==> src/rtl/core_clock_ctrl_pkg.sv <==
// Shared types and default widths for the core clock run/step controller.
package core_clock_pkg;

    localparam int unsigned DefDivW  = 27;
    localparam int unsigned DefPcW   = 8;
    localparam int unsigned DefCntW  = 16;
    localparam int unsigned DefTickW = 32;

    // Encoding is visible on the probe bus: 0 IDLE, 1 AUTO, 2 BURST, 3 BREAK.
    typedef enum logic [1:0] {
        StIdle  = 2'd0,
        StAuto  = 2'd1,
        StBurst = 2'd2,
        StBreak = 2'd3
    } core_state_e;

endpackage

==> src/rtl/core_clock_ctrl_if.sv <==
// Probe-bus control/status bundle between the debug probe and the clock controller.
interface core_clock_ctrl_if #(
    parameter int unsigned DIV_W  = core_clock_pkg::DefDivW,
    parameter int unsigned PC_W   = core_clock_pkg::DefPcW,
    parameter int unsigned CNT_W  = core_clock_pkg::DefCntW,
    parameter int unsigned TICK_W = core_clock_pkg::DefTickW
);

    logic              auto_en;
    logic              step;
    logic              run_n_start;
    logic [CNT_W-1:0]  run_n_count;
    logic [DIV_W-1:0]  run_div;
    logic              bp_en;
    logic [PC_W-1:0]   bp_addr;
    logic [PC_W-1:0]   pc;
    logic              core_halted;

    logic              core_clk_en;
    logic [1:0]        state;
    logic              break_hit;
    logic [CNT_W-1:0]  burst_left;
    logic [TICK_W-1:0] tick_cnt;

    // Probe side: drives controls, observes status.
    modport master (
        output auto_en, step, run_n_start, run_n_count, run_div, bp_en, bp_addr, pc,
               core_halted,
        input  core_clk_en, state, break_hit, burst_left, tick_cnt
    );

    // Controller side.
    modport slave (
        input  auto_en, step, run_n_start, run_n_count, run_div, bp_en, bp_addr, pc,
               core_halted,
        output core_clk_en, state, break_hit, burst_left, tick_cnt
    );

endinterface

==> src/rtl/core_clock_ctrl_sync_edge_detect.sv <==
// Two-flop synchroniser for an asynchronous level plus a registered rising-edge pulse.
// All history flops reset to 1 so an input held high through reset produces no edge.
module sync_edge_detect (
    input  logic clk,
    input  logic rst,
    input  logic async_in,
    output logic level,
    output logic rise
);

    logic sync1_q;
    logic sync2_q;
    logic hist_q;
    logic rise_q;

    // Synchronise, keep one cycle of history and register the rising-edge pulse.
    always_ff @(posedge clk) begin
        if (rst) begin
            sync1_q <= 1'b1;
            sync2_q <= 1'b1;
            hist_q  <= 1'b1;
            rise_q  <= 1'b0;
        end else begin
            sync1_q <= async_in;
            sync2_q <= sync1_q;
            hist_q  <= sync2_q;
            rise_q  <= sync2_q & ~hist_q;
        end
    end

    assign level = sync2_q;
    assign rise  = rise_q;

endmodule

==> src/rtl/core_clock_ctrl.sv <==
// Run/step controller producing a single-cycle core clock enable from the board clock.
// Modes: manual step, auto-run on a prescaler, burst of N ticks, PC breakpoint; a core
// halt stops everything.
module core_clock_ctrl
    import core_clock_pkg::*;
#(
    parameter int unsigned DIV_W  = DefDivW,
    parameter int unsigned CNT_W  = DefCntW,
    parameter int unsigned TICK_W = DefTickW
) (
    input logic              clk,
    input logic              rst,
    core_clock_ctrl_if.slave bus
);

    logic auto_lvl;
    logic auto_rise;
    logic step_lvl;
    logic step_rise;
    logic start_lvl;
    logic start_rise;

    sync_edge_detect u_sync_auto (
        .clk      (clk),
        .rst      (rst),
        .async_in (bus.auto_en),
        .level    (auto_lvl),
        .rise     (auto_rise)
    );

    sync_edge_detect u_sync_step (
        .clk      (clk),
        .rst      (rst),
        .async_in (bus.step),
        .level    (step_lvl),
        .rise     (step_rise)
    );

    sync_edge_detect u_sync_start (
        .clk      (clk),
        .rst      (rst),
        .async_in (bus.run_n_start),
        .level    (start_lvl),
        .rise     (start_rise)
    );

    // Only the edges of step and run_n_start matter.
    logic unused_lvl;
    assign unused_lvl = step_lvl ^ start_lvl;

    core_state_e       state_q;
    logic [DIV_W-1:0]  presc_q;
    logic [DIV_W-1:0]  div_q;
    logic              first_q;
    logic [CNT_W-1:0]  burst_left_q;
    logic [TICK_W-1:0] tick_q;
    logic              clk_en_q;

    logic [DIV_W-1:0]  eff_div;
    logic              tc;
    logic              bp_match;

    // run_div=0 behaves as 1; the divider is latched so a change lands on the next wrap.
    assign eff_div  = (bus.run_div == '0) ? DIV_W'(1) : bus.run_div;
    assign tc       = (presc_q == div_q - DIV_W'(1));
    // The first terminal count after entering a run mode skips the check to allow resume.
    assign bp_match = bus.bp_en && (bus.pc == bus.bp_addr) && !first_q;

    // State FSM, prescaler, burst and tick counters with a registered clock enable.
    // Note: the auto_en synchroniser reads high for two cycles after reset, so the FSM may
    // pass briefly through AUTO; no tick is issued unless the divider wraps in that window.
    always_ff @(posedge clk) begin
        if (rst) begin
            state_q      <= StIdle;
            presc_q      <= '0;
            div_q        <= DIV_W'(1);
            first_q      <= 1'b0;
            burst_left_q <= '0;
            tick_q       <= '0;
            clk_en_q     <= 1'b0;
        end else begin
            clk_en_q <= 1'b0;
            unique case (state_q)
                StIdle: begin
                    if (!bus.core_halted) begin
                        if (auto_lvl) begin
                            state_q <= StAuto;
                            presc_q <= '0;
                            div_q   <= eff_div;
                            first_q <= 1'b1;
                        end else if (start_rise && (bus.run_n_count != '0)) begin
                            state_q      <= StBurst;
                            burst_left_q <= bus.run_n_count;
                            presc_q      <= '0;
                            div_q        <= eff_div;
                            first_q      <= 1'b1;
                        end else if (step_rise) begin
                            clk_en_q <= 1'b1;
                            tick_q   <= tick_q + TICK_W'(1);
                        end
                    end
                end
                StAuto: begin
                    if (bus.core_halted || !auto_lvl) begin
                        state_q <= StIdle;
                        presc_q <= '0;
                    end else if (tc) begin
                        presc_q <= '0;
                        div_q   <= eff_div;
                        first_q <= 1'b0;
                        if (bp_match) begin
                            state_q <= StBreak;
                        end else begin
                            clk_en_q <= 1'b1;
                            tick_q   <= tick_q + TICK_W'(1);
                        end
                    end else begin
                        presc_q <= presc_q + DIV_W'(1);
                    end
                end
                StBurst: begin
                    if (bus.core_halted) begin
                        state_q      <= StIdle;
                        presc_q      <= '0;
                        burst_left_q <= '0;
                    end else if (auto_rise) begin
                        state_q      <= StAuto;
                        presc_q      <= '0;
                        div_q        <= eff_div;
                        first_q      <= 1'b1;
                        burst_left_q <= '0;
                    end else if (tc) begin
                        presc_q <= '0;
                        div_q   <= eff_div;
                        first_q <= 1'b0;
                        if (bp_match) begin
                            state_q <= StBreak;
                        end else begin
                            clk_en_q     <= 1'b1;
                            tick_q       <= tick_q + TICK_W'(1);
                            burst_left_q <= burst_left_q - CNT_W'(1);
                            if (burst_left_q == CNT_W'(1)) begin
                                state_q <= StIdle;
                            end
                        end
                    end else begin
                        presc_q <= presc_q + DIV_W'(1);
                    end
                end
                StBreak: begin
                    if (!auto_lvl) begin
                        state_q      <= StIdle;
                        presc_q      <= '0;
                        burst_left_q <= '0;
                    end else if (step_rise && !bus.core_halted) begin
                        clk_en_q <= 1'b1;
                        tick_q   <= tick_q + TICK_W'(1);
                    end
                end
            endcase
        end
    end

    assign bus.core_clk_en = clk_en_q;
    assign bus.state       = state_q;
    assign bus.break_hit   = (state_q == StBreak);
    assign bus.burst_left  = burst_left_q;
    assign bus.tick_cnt    = tick_q;

endmodule

==> src/flat_wrapper.sv <==
// flat-port wrapper written by rule: the top's interface ports become plain ports
module core_clock_ctrl_flat import core_clock_pkg::*;
#(
    parameter int unsigned DIV_W  = DefDivW,
    parameter int unsigned CNT_W  = DefCntW,
    parameter int unsigned TICK_W = DefTickW
)
  (clk, rst, bus_auto_en, bus_step, bus_run_n_start, bus_run_n_count, bus_run_div, bus_bp_en, bus_bp_addr, bus_pc, bus_core_halted, bus_core_clk_en, bus_state, bus_break_hit, bus_burst_left, bus_tick_cnt);
  core_clock_ctrl_if #(.DIV_W(DIV_W), .CNT_W(CNT_W), .TICK_W(TICK_W)) bus_i ();
  input logic clk;
  input logic rst;
  input wire logic [$bits(bus_i.auto_en)-1:0] bus_auto_en;
  input wire logic [$bits(bus_i.step)-1:0] bus_step;
  input wire logic [$bits(bus_i.run_n_start)-1:0] bus_run_n_start;
  input wire logic [$bits(bus_i.run_n_count)-1:0] bus_run_n_count;
  input wire logic [$bits(bus_i.run_div)-1:0] bus_run_div;
  input wire logic [$bits(bus_i.bp_en)-1:0] bus_bp_en;
  input wire logic [$bits(bus_i.bp_addr)-1:0] bus_bp_addr;
  input wire logic [$bits(bus_i.pc)-1:0] bus_pc;
  input wire logic [$bits(bus_i.core_halted)-1:0] bus_core_halted;
  output wire logic [$bits(bus_i.core_clk_en)-1:0] bus_core_clk_en;
  output wire logic [$bits(bus_i.state)-1:0] bus_state;
  output wire logic [$bits(bus_i.break_hit)-1:0] bus_break_hit;
  output wire logic [$bits(bus_i.burst_left)-1:0] bus_burst_left;
  output wire logic [$bits(bus_i.tick_cnt)-1:0] bus_tick_cnt;
  assign bus_i.auto_en = bus_auto_en;
  assign bus_i.step = bus_step;
  assign bus_i.run_n_start = bus_run_n_start;
  assign bus_i.run_n_count = bus_run_n_count;
  assign bus_i.run_div = bus_run_div;
  assign bus_i.bp_en = bus_bp_en;
  assign bus_i.bp_addr = bus_bp_addr;
  assign bus_i.pc = bus_pc;
  assign bus_i.core_halted = bus_core_halted;
  assign bus_core_clk_en = bus_i.core_clk_en;
  assign bus_state = bus_i.state;
  assign bus_break_hit = bus_i.break_hit;
  assign bus_burst_left = bus_i.burst_left;
  assign bus_tick_cnt = bus_i.tick_cnt;
  core_clock_ctrl #(.DIV_W(DIV_W), .CNT_W(CNT_W), .TICK_W(TICK_W)) u_core (.clk(clk), .rst(rst), .bus(bus_i));
endmodule
==> config.mk <==
export PLATFORM = asap7
export DESIGN_NAME = core_clock_ctrl_flat
export DESIGN_NICKNAME = d
export VERILOG_FILES = /design/src/rtl/core_clock_ctrl_pkg.sv /design/src/rtl/core_clock_ctrl_if.sv /design/src/rtl/core_clock_ctrl_sync_edge_detect.sv /design/src/rtl/core_clock_ctrl.sv /design/src/flat_wrapper.sv
export SDC_FILE = /design/constraint.sdc
export NUM_CORES = 1
export LEC_CHECK = 0
export BUFFER_PORTS_ARGS = -buffer_cell BUFx3_ASAP7_75t_R
export CAP_MARGIN = 15
export CORE_MARGIN = 1
export CORE_UTILIZATION = 58
export CORNER = TC
export CTS_CLUSTER_DIAMETER = 5
export DETAILED_ROUTE_END_ITERATION = 7
export PLACE_DENSITY = 0.82
export SLEW_MARGIN = 25
export SYNTH_ARGS = -nofsm -noshare
export SYNTH_HDL_FRONTEND = slang
export SYNTH_SLANG_ARGS = --single-unit
==> constraint.sdc <==
# times in ps, capacitances in fF
create_clock -name clk -period 520 [get_ports clk]
set_clock_uncertainty 5 [all_clocks]
set_input_delay 104 -clock clk [delete_from_list [all_inputs] [get_ports clk]]
set_output_delay 104 -clock clk [all_outputs]
set_load 1 [all_outputs]
==> run_results.csv, run 1 <==
group,metric,value,unit
run_status,status,"finished, final reports clean",
routing,firstDrtPassIters,4,
logic_synthesis,synthAdderAreaFrac,0.126,%
place,dpl.cell_count,1020,
logic_synthesis,synth_compound_area_share,23.2,%
place,gp_congestion,0.576,
logic_synthesis,ys_warn_count,1,
logic_synthesis,synth_seq_cells,118,
routing,drc,0,
cells_and_area,multiInputGateArea,61.9,sq um
clocking,clock-sinks,118,
clocking,ctsHtreeMaxLevel,4,
floorplan,ioPinCount,118,
min_path,hold_path_end,"u_core.u_sync_start.sync1_q",
pwr,p_clk_share,25.0,%
logic_synthesis,synth-simple-area-share,26.5,%
logic_synthesis,yosysTopAreaCellShare,33.1,%
logic_synthesis,synth-xor-area-share,9.55,%
global_routing,grt-ovfl-total,0,
clocking,cts_buffer_depth,2,
floorplan,die_h,15.4,um
pwr,pwr-share-comb,44.5,%
pwr,swShare,33.4,%
setup_path,rrSetupSlack,21,ps
routing,drt_wl_total,2000,um
routing,m4_wirelength,184,um
cells_and_area,syn_to_final_growth,17.1,%
sta,fmax,2.01,GHz
flow_run,max-cap-violations,0,
sta,hold_viol,0,
routing,wl_m2,828,um
clocking,clk_pin_slew,14,ps
cells_and_area,seqCellArea,34.4,sq um
routing,drt_iter0_drc,210,
pwr,switchingPower,0.000435,W
floorplan,rows,49,
sta,slew_viol_final,0,
global_routing,grt_usage,10.1,%
setup_path,rr_endpoint,"u_core.presc_q[4]",
min_path,holdPathStages,2,
routing,dr_total_vias,7846,
cells_and_area,nets,1007,
place,dp_hpwl,1480,um
sta,timing.final.crit_share,95.9,%
pwr,leakage,118,nW
sta,rsz0062_at_grt,"no",
floorplan,initial_core_util,59.0,%
logic_synthesis,ys_seq_area_share,33.1,%
min_path,min_path_type,"in -> reg",
cells_and_area,n_fill_cell,919,
cells_and_area,fin_cells,1051,
setup_path,crit_arrival,566,ps
floorplan,die_area,237,sq um
routing,drt-wirelength-per-cell,1.90,um
place,io_buffer_count,117,
clocking,ctsHoldBuffers,0,
sta,tns,0,ps
sta,max_slew.worst_pin.slew,194,ps
floorplan,core_area,176,sq um
floorplan,fp.dieW,15.4,um
logic_synthesis,synth_cells,829,
clocking,cts_tree,"built",
clocking,cts_buffers,17,
routing,vias_per_cell,7.47,
pwr,internal-power,0.000868,W
cells_and_area,antennaDiodeCount,0,
clocking,cts-resized-gates,0,
logic_synthesis,syn_nets,895,
pwr,power.density,10700,nW/um^2
logic_synthesis,ys_types,33,
sta,slew_headroom,39.5,%
cells_and_area,drive_gt1_share,36.6,%
logic_synthesis,synthArstFlopShare,0,%
global_routing,grt_pass1_wl,3270,um
setup_path,endpoint_kind,"register",
sta,setup_viol,0,
logic_synthesis,syn_area_per_cell,0.126,sq um
logic_synthesis,yosysTopAreaCell,"DFFHQNx1",
pwr,sequentialPowerShare,30.5,%
logic_synthesis,synth_ff_type,"DFFHQNx1",
logic_synthesis,synth_comb_area_leader,"simple AND/OR/NAND/NOR gates",
routing,wl_m3,927,um
logic_synthesis,synth_area_leaders,"DFFHQNx1, XNOR2x2, OAI21x1",
clocking,clockRootBuffer,"BUFx4",
setup_path,start_kind,"register",
setup_path,worstSetupPathType,"reg -> reg",
pwr,ir_worst_vdd,3830,uV
setup_path,r2r_cells,10,
setup_path,cp.required,588,ps
logic_synthesis,syn_area,104,sq um
global_routing,grt_pass1_vias,7126,
min_path,hold_path.startpoint,"bus_run_n_start",
clocking,clkLatencyLatePin,85,ps
sta,min_period,499,ps
clocking,postCtsSetupRepairBufs,0,
routing,ant_nets,0,
global_routing,grt_max_degree,91,
setup_path,cp_max_fo,12,
setup_path,timing.rr.start,"u_core.div_q[11]",
[routing by layer]
metal  vias up  share of wire, %  global-route usage, %
M7           -                 0                      0
M6           0                 0                      0
M5           2               2.9                   2.80
M4          74               9.2                   3.11
M3         431                46                   18.6
M2        4169                41                   25.1
M1        3170                 -                      -
[state kept, by name (all words and copies together), names as in the netlist, 2 cells and up]
register               flops
u_core.bus.tick_cnt       32
u_core.div_q              27
u_core.presc_q            27
u_core.bus.burst_left     16
u_core.bus.state           2
[power by group through the flow]
stage                     clock network (W)  logic [W]  registers [W]
after floorplan                           0   0.000503       0.000390
after global placement                    0   0.000573       0.000405
after detailed placement                  0   0.000577       0.000405
after CTS                          0.000328   0.000579       0.000397
after global routing               0.000338   0.000605       0.000400
final                              0.000326   0.000580       0.000397
[kinds of logic (layout without fill, tap and decap cells)]
family                     Yosys count  in the layout
buffers and inverters              143            267
AOI/OAI and AO/OA                  216            216
xor gates and xnor gates            62             62
DFF                                118            118
adders and majority gates            1              1
and+or+nand+nor                    289            289
[stage by stage]
step                      utilization [%]  hold slack, ps  setup slack, ps  power (W)  area [sq um]
final                                69.1            37.6             21.4    0.00130           122
after global routing                 69.1            32.2             6.40    0.00134           122
after CTS                            69.1            35.4             25.0    0.00130           122
after detailed placement             65.8            41.3             29.4   0.000983           116
after global placement               65.8            40.8             34.5   0.000978           116
after floorplan                         -            40.7             24.1   0.000894           104
[cell usage after synthesis, types with 7 or more instances]
library cell / number
DFFHQNx1: 118
INVx1: 92
AND3x1: 62
OAI21x1: 57
AO21x1: 52
NOR2x1: 50
BUFx2: 48
OA211x2: 45
XNOR2x2: 44
OR3x1: 34
OR4x1: 28
AND4x1: 25
OA21x2: 24
OR2x2: 20
NAND2x1: 19
XOR2x2: 18
AND2x2: 16
AND5x1: 15
AO221x1: 14
AOI21x1: 13
OR5x1: 9
NAND3x1: 7
[cell type report]
cell class,instances,area share (%)
clock buffer,21,3.82
inverter,92,3.31
multi-input combinational,568,50.8
tap,98,2.34
clock inverter,10,0.969
timing repair buffer,144,10.6
sequential,118,28.2
[cells in the final DEF, fill, tap and decap left out, types with 28 or more instances in the layout]
cell type and n:
BUFx3 139, DFFHQNx1 118, INVx1 91, AND3x1 62, OAI21x1 57, AO21x1 52
NOR2x1 50, OA211x2 45, XNOR2x2 44, OR3x1 34, OR4x1 28
[how the worst max path moves through the flow]
stage	start	end	slack (ps)	depth (start not counted)
6_report	u_core.div_q[11]	u_core.presc_q[4]	21	10
5_1_grt	u_core.div_q[11]	u_core.presc_q[4]	6	10
4_1_cts	u_core.div_q[11]	u_core.presc_q[4]	25	10
3_5_place_dp	u_core.bus.tick_cnt[2]	u_core.bus.tick_cnt[31]	29	9
3_3_place_gp	u_core.bus.tick_cnt[2]	u_core.bus.tick_cnt[31]	35	9
2_1_floorplan	u_core.bus.tick_cnt[1]	u_core.bus.tick_cnt[31]	24	9
[critical path, stage by stage, from the launching register on]
cell	delay, ps
DFFHQNx1	67
AND4x1	41
AND5x2	65
BUFx3	38
AO21x1	20
OA211x2	25
AND5x1	46
AND3x1	40
NOR2x1	40
OAI21x1	66
NOR2x1	28
No activity file was read; power rests on OpenSTA's default activity.
==> run 2: changes to the inputs <==
- ABC_AREA: unset -> 1
- CORE_UTILIZATION: 58 -> 60
- PLACE_DENSITY: 0.82 -> 0.83
- clock period: 520 -> 490 ps (I/O delays scaled with it)
==> run_results.csv, run 2 <==
group,metric,value,unit
setup_path,crit_end,"u_core.bus.burst_left[14]",
logic_synthesis,ys_seq_area_share,24.3,%
setup_path,crit_buf_inv,2,
logic_synthesis,synth_area_leaders,"DFFHQNx1, XOR2x2, NAND2x1",
pwr,internal-power,0.000837,W
sta,timing.final.crit_share,96.7,%
floorplan,core_area,231,sq um
cells_and_area,largest_register_ffs,32,
setup_path,rrSetupSlack,16,ps
setup_path,cp_max_fo,14,
logic_synthesis,syn_area_per_cell,0.119,sq um
pwr,swShare,40.0,%
place,place_ws,12.9,ps
clocking,clkLatencyLatePin,85,ps
pwr,p_clk_share,27.5,%
cells_and_area,nets,1376,
place,dp_hpwl,2150,um
clocking,clock-sinks,118,
setup_path,rr_endpoint,"u_core.bus.burst_left[14]",
setup_path,cp.required,562,ps
clocking,cts_buffer_depth,2,
setup_path,crit_family,"simple AND/OR/NAND/NOR gates",
routing,drt_iter0_drc,155,
logic_synthesis,synth_cells,1187,
sta,slew_viol_final,0,
logic_synthesis,yosysTopAreaCellShare,24.3,%
sta,slew_headroom,55.8,%
sta,min_period,474,ps
pwr,sequentialPowerShare,25.6,%
floorplan,initial_core_util,61.2,%
routing,drc,0,
routing,ant_nets,0,
setup_path,slowest_stage,"DFFHQNx1",
pwr,power.density,8680,nW/um^2
global_routing,grt_max_degree,52,
cells_and_area,drive_gt1_share,29.1,%
sta,max_slew.worst_pin.slew,141,ps
floorplan,rows,56,
cells_and_area,syn_to_final_growth,13.5,%
sta,hold_viol,0,
sta,setup_slack,16.1,ps
setup_path,worstSetupPathType,"reg -> reg",
setup_path,slowest_delay,66,ps
logic_synthesis,synth_seq_cells,118,
logic_synthesis,syn_area,141,sq um
routing,dr_total_vias,10185,
routing,firstDrtPassIters,4,
floorplan,ioPinCount,118,
global_routing,grt_pass1_vias,9749,
sta,setup_viol,0,
cells_and_area,antennaDiodeCount,0,
setup_path,endpoint_kind,"register",
setup_path,crit_arrival,546,ps
pwr,switchingPower,0.000557,W
global_routing,grt_usage,11.4,%
routing,drt-wirelength-per-cell,1.96,um
flow_run,max-cap-violations,0,
pwr,pwr-share-comb,47.0,%
logic_synthesis,synth_common_cells,"INVx1, NAND2x1, NOR2x1",
logic_synthesis,synth_ff_type,"DFFHQNx1",
setup_path,path_depth,16,
clocking,clockRootBuffer,"BUFx4",
setup_path,crit_start,"u_core.div_q[5]",
clocking,cts_buffers,17,
place,io_buffer_count,117,
place,gp_congestion,0.628,
clocking,cts_tree,"built",
logic_synthesis,ys_warn_count,1,
logic_synthesis,yosysMostFrequentCell,"INVx1",
global_routing,grt_pass1_wl,4540,um
pwr,leakage,150,nW
clocking,clk_pin_slew,16,ps
setup_path,path_cells,"NAND2x1 -> NOR2x2 -> NAND2x2 -> NOR2x2 -> NAND2x2 -> NOR3x1 -> XOR2x2 -> NOR2x1 -> INVx2 -> NOR2x2 -> NAND2x1 -> NAND2x2 -> NAND2x2 -> BUFx6f -> AND2x2 -> NOR2x2",
floorplan,fp.dieW,17.4,um
logic_synthesis,ys_types,36,
floorplan,die_h,17.4,um
setup_path,start_kind,"register",
routing,drt_wl_total,2820,um
floorplan,die_area,301,sq um
global_routing,grt-ovfl-total,0,
clocking,ctsHoldBuffers,0,
cells_and_area,layout_commonest_cell,"INVx1",
logic_synthesis,syn_nets,1253,
setup_path,r2r_cells,16,
min_path,min_path_type,"in -> reg",
setup_path,timing.rr.start,"u_core.div_q[5]",
clocking,ctsHtreeMaxLevel,4,
sta,fmax,2.11,GHz
logic_synthesis,yosysTopAreaCell,"DFFHQNx1",
cells_and_area,layout_common_cells,"INVx1, NAND2x1, BUFx3",
logic_synthesis,synthArstFlopShare,0,%
run_status,status,"finished, final reports clean",
routing,vias_per_cell,7.10,
sta,tns,0,ps
pwr,ir_worst_vdd,3460,uV
==> run 2: final cells by class <==
cell class | instances | area [sq um]
Multi-Input combinational cell | 844 | 94.9
Clock buffer | 23 | 5.44
Fill cell | 1166 | 70.4
Clock inverter | 9 | 1.04
Sequential cell | 118 | 34.4
Inverter | 177 | 7.83
Tap cell | 112 | 3.27
Timing Repair Buffer | 152 | 13.8
==> run 2: repair_timing <==
action | 4_1_cts | 5_1_grt
endpoints found under the setup margin | 0 | 16
resized for setup | 0 | 0
endpoints found under the hold margin | 0 | 0
setup buffers | 0 | 8
==> run 2: cells by family after synthesis <==
logic type | Yosys count | synth area share, %
AO/OA/AOI/OAI | 274 | 22.5
XOR/XNOR | 107 | 12.1
buffers and inverters | 225 | 8.66
flip-flops | 118 | 24.3
AND/OR/NAND/NOR | 463 | 32.4
==> run 2: per-stage QoR <==
stage	instance area (sq um)	total power, W	utilization (%)	hold slack [ps]	cells
after global placement	153	0.00100	66.4	40.8	1395
after global routing	161	0.00144	69.5	24.8	1435
after CTS	160	0.00139	69.2	27.6	1427
after floorplan	141	0.000933	-	40.7	1187
after detailed placement	153	0.00101	66.4	41.8	1395
final	161	0.00139	69.5	29.5	1435
==> run 2: worst min path at each step <==
stage | from | endpoint | cells past startpoint
after floorplan | u_core.u_sync_auto.sync1_q | u_core.u_sync_auto.level | 1
after global placement | u_core.u_sync_step.sync1_q | u_core.u_sync_step.level | 1
after detailed placement | u_core.u_sync_step.sync1_q | u_core.u_sync_step.level | 1
after CTS | bus_step | u_core.u_sync_step.sync1_q | 2
after global routing | bus_step | u_core.u_sync_step.sync1_q | 2
final | bus_auto_en | u_core.u_sync_auto.sync1_q | 2
==> run 2: power by group through the flow <==
stage / clock network [W] / registers [W] / logic [W]
after floorplan: 0 / 0.000361 / 0.000572
after global placement: 0 / 0.000365 / 0.000639
after detailed placement: 0 / 0.000365 / 0.000644
after CTS: 0.000384 / 0.000357 / 0.000648
after global routing: 0.000395 / 0.000358 / 0.000683
final: 0.000383 / 0.000356 / 0.000655
==> run 2: worst reg2reg max path: cells and delay by family (launching register included) <==
kind,cells,stage delay (ps)
xor gates and xnor gates,1,40
DFF,1,66
buffers and inverters,2,49
and+or+nand+nor,13,309
==> run 2: metal layers <==
metal / share of wire [%] / routed length, um / GRT usage (%) / vias to the layer above
M1: - / - / - / 4072
M2: 37 / 1040 / 25.8 / 5496
M3: 51 / 1450 / 24.1 / 538
M4: 9.2 / 259 / 3.13 / 79
M5: 2.6 / 74 / 2.50 / 0
M6: 0 / 0 / 0 / 0
M7: 0 / 0 / 0 / -
==> run 3: changes to the inputs <==
- CORE_UTILIZATION: 60 -> 61
- CTS_BUF_LIST: unset -> BUFx4_ASAP7_75t_R BUFx8_ASAP7_75t_R
- PLACE_DENSITY: 0.83 -> 0.84
- RECOVER_POWER: unset -> 50
- SYNTH_HIERARCHICAL: unset -> 1
- SYNTH_MINIMUM_KEEP_SIZE: unset -> 0
==> run_results.csv, run 3 <==
group,metric,value,unit
run_status,status,"finished, final reports clean",
clocking,clock-sinks,118,
setup_path,worstSetupPathType,"reg -> reg",
clocking,cts_buffers,17,
clocking,clkLatencyLatePin,79,ps
floorplan,rows,54,
floorplan,die_h,16.9,um
setup_path,start_kind,"register",
place,io_buffer_count,117,
routing,drc,0,
sta,hold_viol,0,
min_path,min_path_type,"in -> reg",
setup_path,endpoint_kind,"register",
place,gp_congestion,0.597,
pwr,power.density,11000,nW/um^2
cells_and_area,multiInputGateArea,90.2,sq um
cells_and_area,layout_common_cells,"INVx1, NAND2x1, NOR2x1",
place,placed_cell_area,149,sq um
sta,setup_viol,0,
cells_and_area,layout_commonest_cell,"INVx1",
logic_synthesis,syn_area_per_cell,0.118,sq um
global_routing,grt_pass1_wl,4210,um
sta,timing.final.crit_share,96.5,%
pwr,ir_worst_vdd,4010,uV
cells_and_area,postLayoutCoreUtil,70.9,%
logic_synthesis,syn_nets,1215,
floorplan,initial_core_util,62.8,%
setup_path,crit_arrival,526,ps
pwr,leakage,135,nW
setup_path,slowest_delay,67,ps
routing,firstDrtPassIters,4,
sta,slew_headroom,39.7,%
global_routing,grt_max_degree,73,
global_routing,grt_pass1_vias,8979,
setup_path,cp_max_fo,8,
sta,fmax,2.11,GHz
cells_and_area,largest_register_ffs,32,
global_routing,grt_usage,11.2,%
cells_and_area,drive_gt1_share,28.3,%
cells_and_area,antennaDiodeCount,0,
sta,hold-worst-slack,34.8,ps
routing,ant_nets,0,
cells_and_area,nets,1344,
sta,min_period,473,ps
floorplan,ioPinCount,118,
flow_run,max-cap-violations,0,
global_routing,grt-ovfl-total,0,
routing,dr_total_vias,9681,
sta,tns,0,ps
setup_path,slowest_stage,"DFFHQNx1",
sta,max_slew.worst_pin.slew,193,ps
clocking,ctsHtreeMaxLevel,4,
routing,drt_wl_total,2590,um
sta,slew_viol_final,0,
cells_and_area,final_area,154,sq um
floorplan,fp.dieW,16.9,um
place,place_ws,2.92,ps
sta,setup_slack,17.0,ps
logic_synthesis,syn_area,136,sq um
routing,drt-wirelength-per-cell,1.85,um
logic_synthesis,synth_cells,1149,
place,dp_hpwl,2020,um
routing,vias_per_cell,6.92,
clocking,cts_tree,"built",
clocking,clk_pin_slew,17,ps
clocking,clockRootBuffer,"BUFx4",
cells_and_area,n_fill_cell,1113,
cells_and_area,seqCellArea,34.4,sq um
cells_and_area,syn_to_final_growth,13.0,%
setup_path,cp.required,543,ps
routing,drt_iter0_drc,129,
setup_path,path_cells,"NAND2x1 -> NOR2x2 -> NAND2x2 -> NOR2x2 -> NAND3x1 -> NOR2x1 -> XOR2x2 -> NOR2x1 -> NAND2x2 -> NOR2x2 -> NOR2x2 -> NAND2x1 -> BUFx3 -> AOI211x1",
floorplan,die_area,287,sq um
clocking,cts_buffer_depth,2,
floorplan,core_area,217,sq um
setup_path,cp_common_cell,"NOR2x2",
logic_synthesis,ys_warn_count,36,
[run 3: cell type report]
cell class                      count  share of cell area (%)
Clock buffer                       19                    2.12
Clock inverter                     13                   0.911
Inverter                          182                    5.19
Multi-Input combinational cell    806                    58.7
Sequential cell                   118                    22.4
Tap cell                          108                    2.05
Timing Repair Buffer              153                    8.61
[run 3: what timing repair did]
action / in CTS / in global routing
resized for setup: 2 / 2
hold buffers: 0 / 0
pin swaps: 0 / 3
setup buffers: 0 / 8
endpoints found under the setup margin: 34 / 51
gates cloned: 0 / 0
[run 3: routing by layer]
| metal | wire length [um] | track usage [%] |
|---|---|---|
| M7 | 0 | 0 |
| M3 | 1290 | 22.9 |
| M4 | 250 | 3.92 |
| M5 | 71 | 2.69 |
| M2 | 979 | 25.0 |
| M6 | 0 | 0 |
[run 3: per-stage QoR]
step | power (W) | instances
floorplan | 0.00128 | 1149
global placement | 0.00141 | 1359
detailed placement | 0.00142 | 1359
CTS | 0.00169 | 1391
global route | 0.00175 | 1399
finish | 0.00170 | 1399
[run 3: path summary, 6_finish.rpt]
kind	startpoint	end	slack [ps]	cells past startpoint
worst min register to register	u_core/u_sync_step/sync1_q	u_core/u_sync_step/level	43	1
worst max-delay path	u_core/div_q[3]	u_core/presc_q[3]	17	14
worst max register to register	u_core/div_q[3]	u_core/presc_q[3]	17	14
worst min-delay path	bus_run_div[24]	u_core/div_q[24]	35	3
[run 3: critical path, delay by kind of cell (launching register included)]
family	cells	cell delay, ps
XOR/XNOR	1	37
AO/OA/AOI/OAI	1	18
buffers and inverters	1	37
flip-flops	1	67
AND/OR/NAND/NOR	11	282
[run 3: power breakdown]
| group | total, W | switching [W] | internal (W) |
|---|---|---|---|
| registers | 0.000426 | 0.0000571 | 0.000369 |
| logic | 0.000996 | 0.000579 | 0.000417 |
| clock network | 0.000274 | 0.000133 | 0.000141 |
| total | 0.00170 | 0.000769 | 0.000927 |
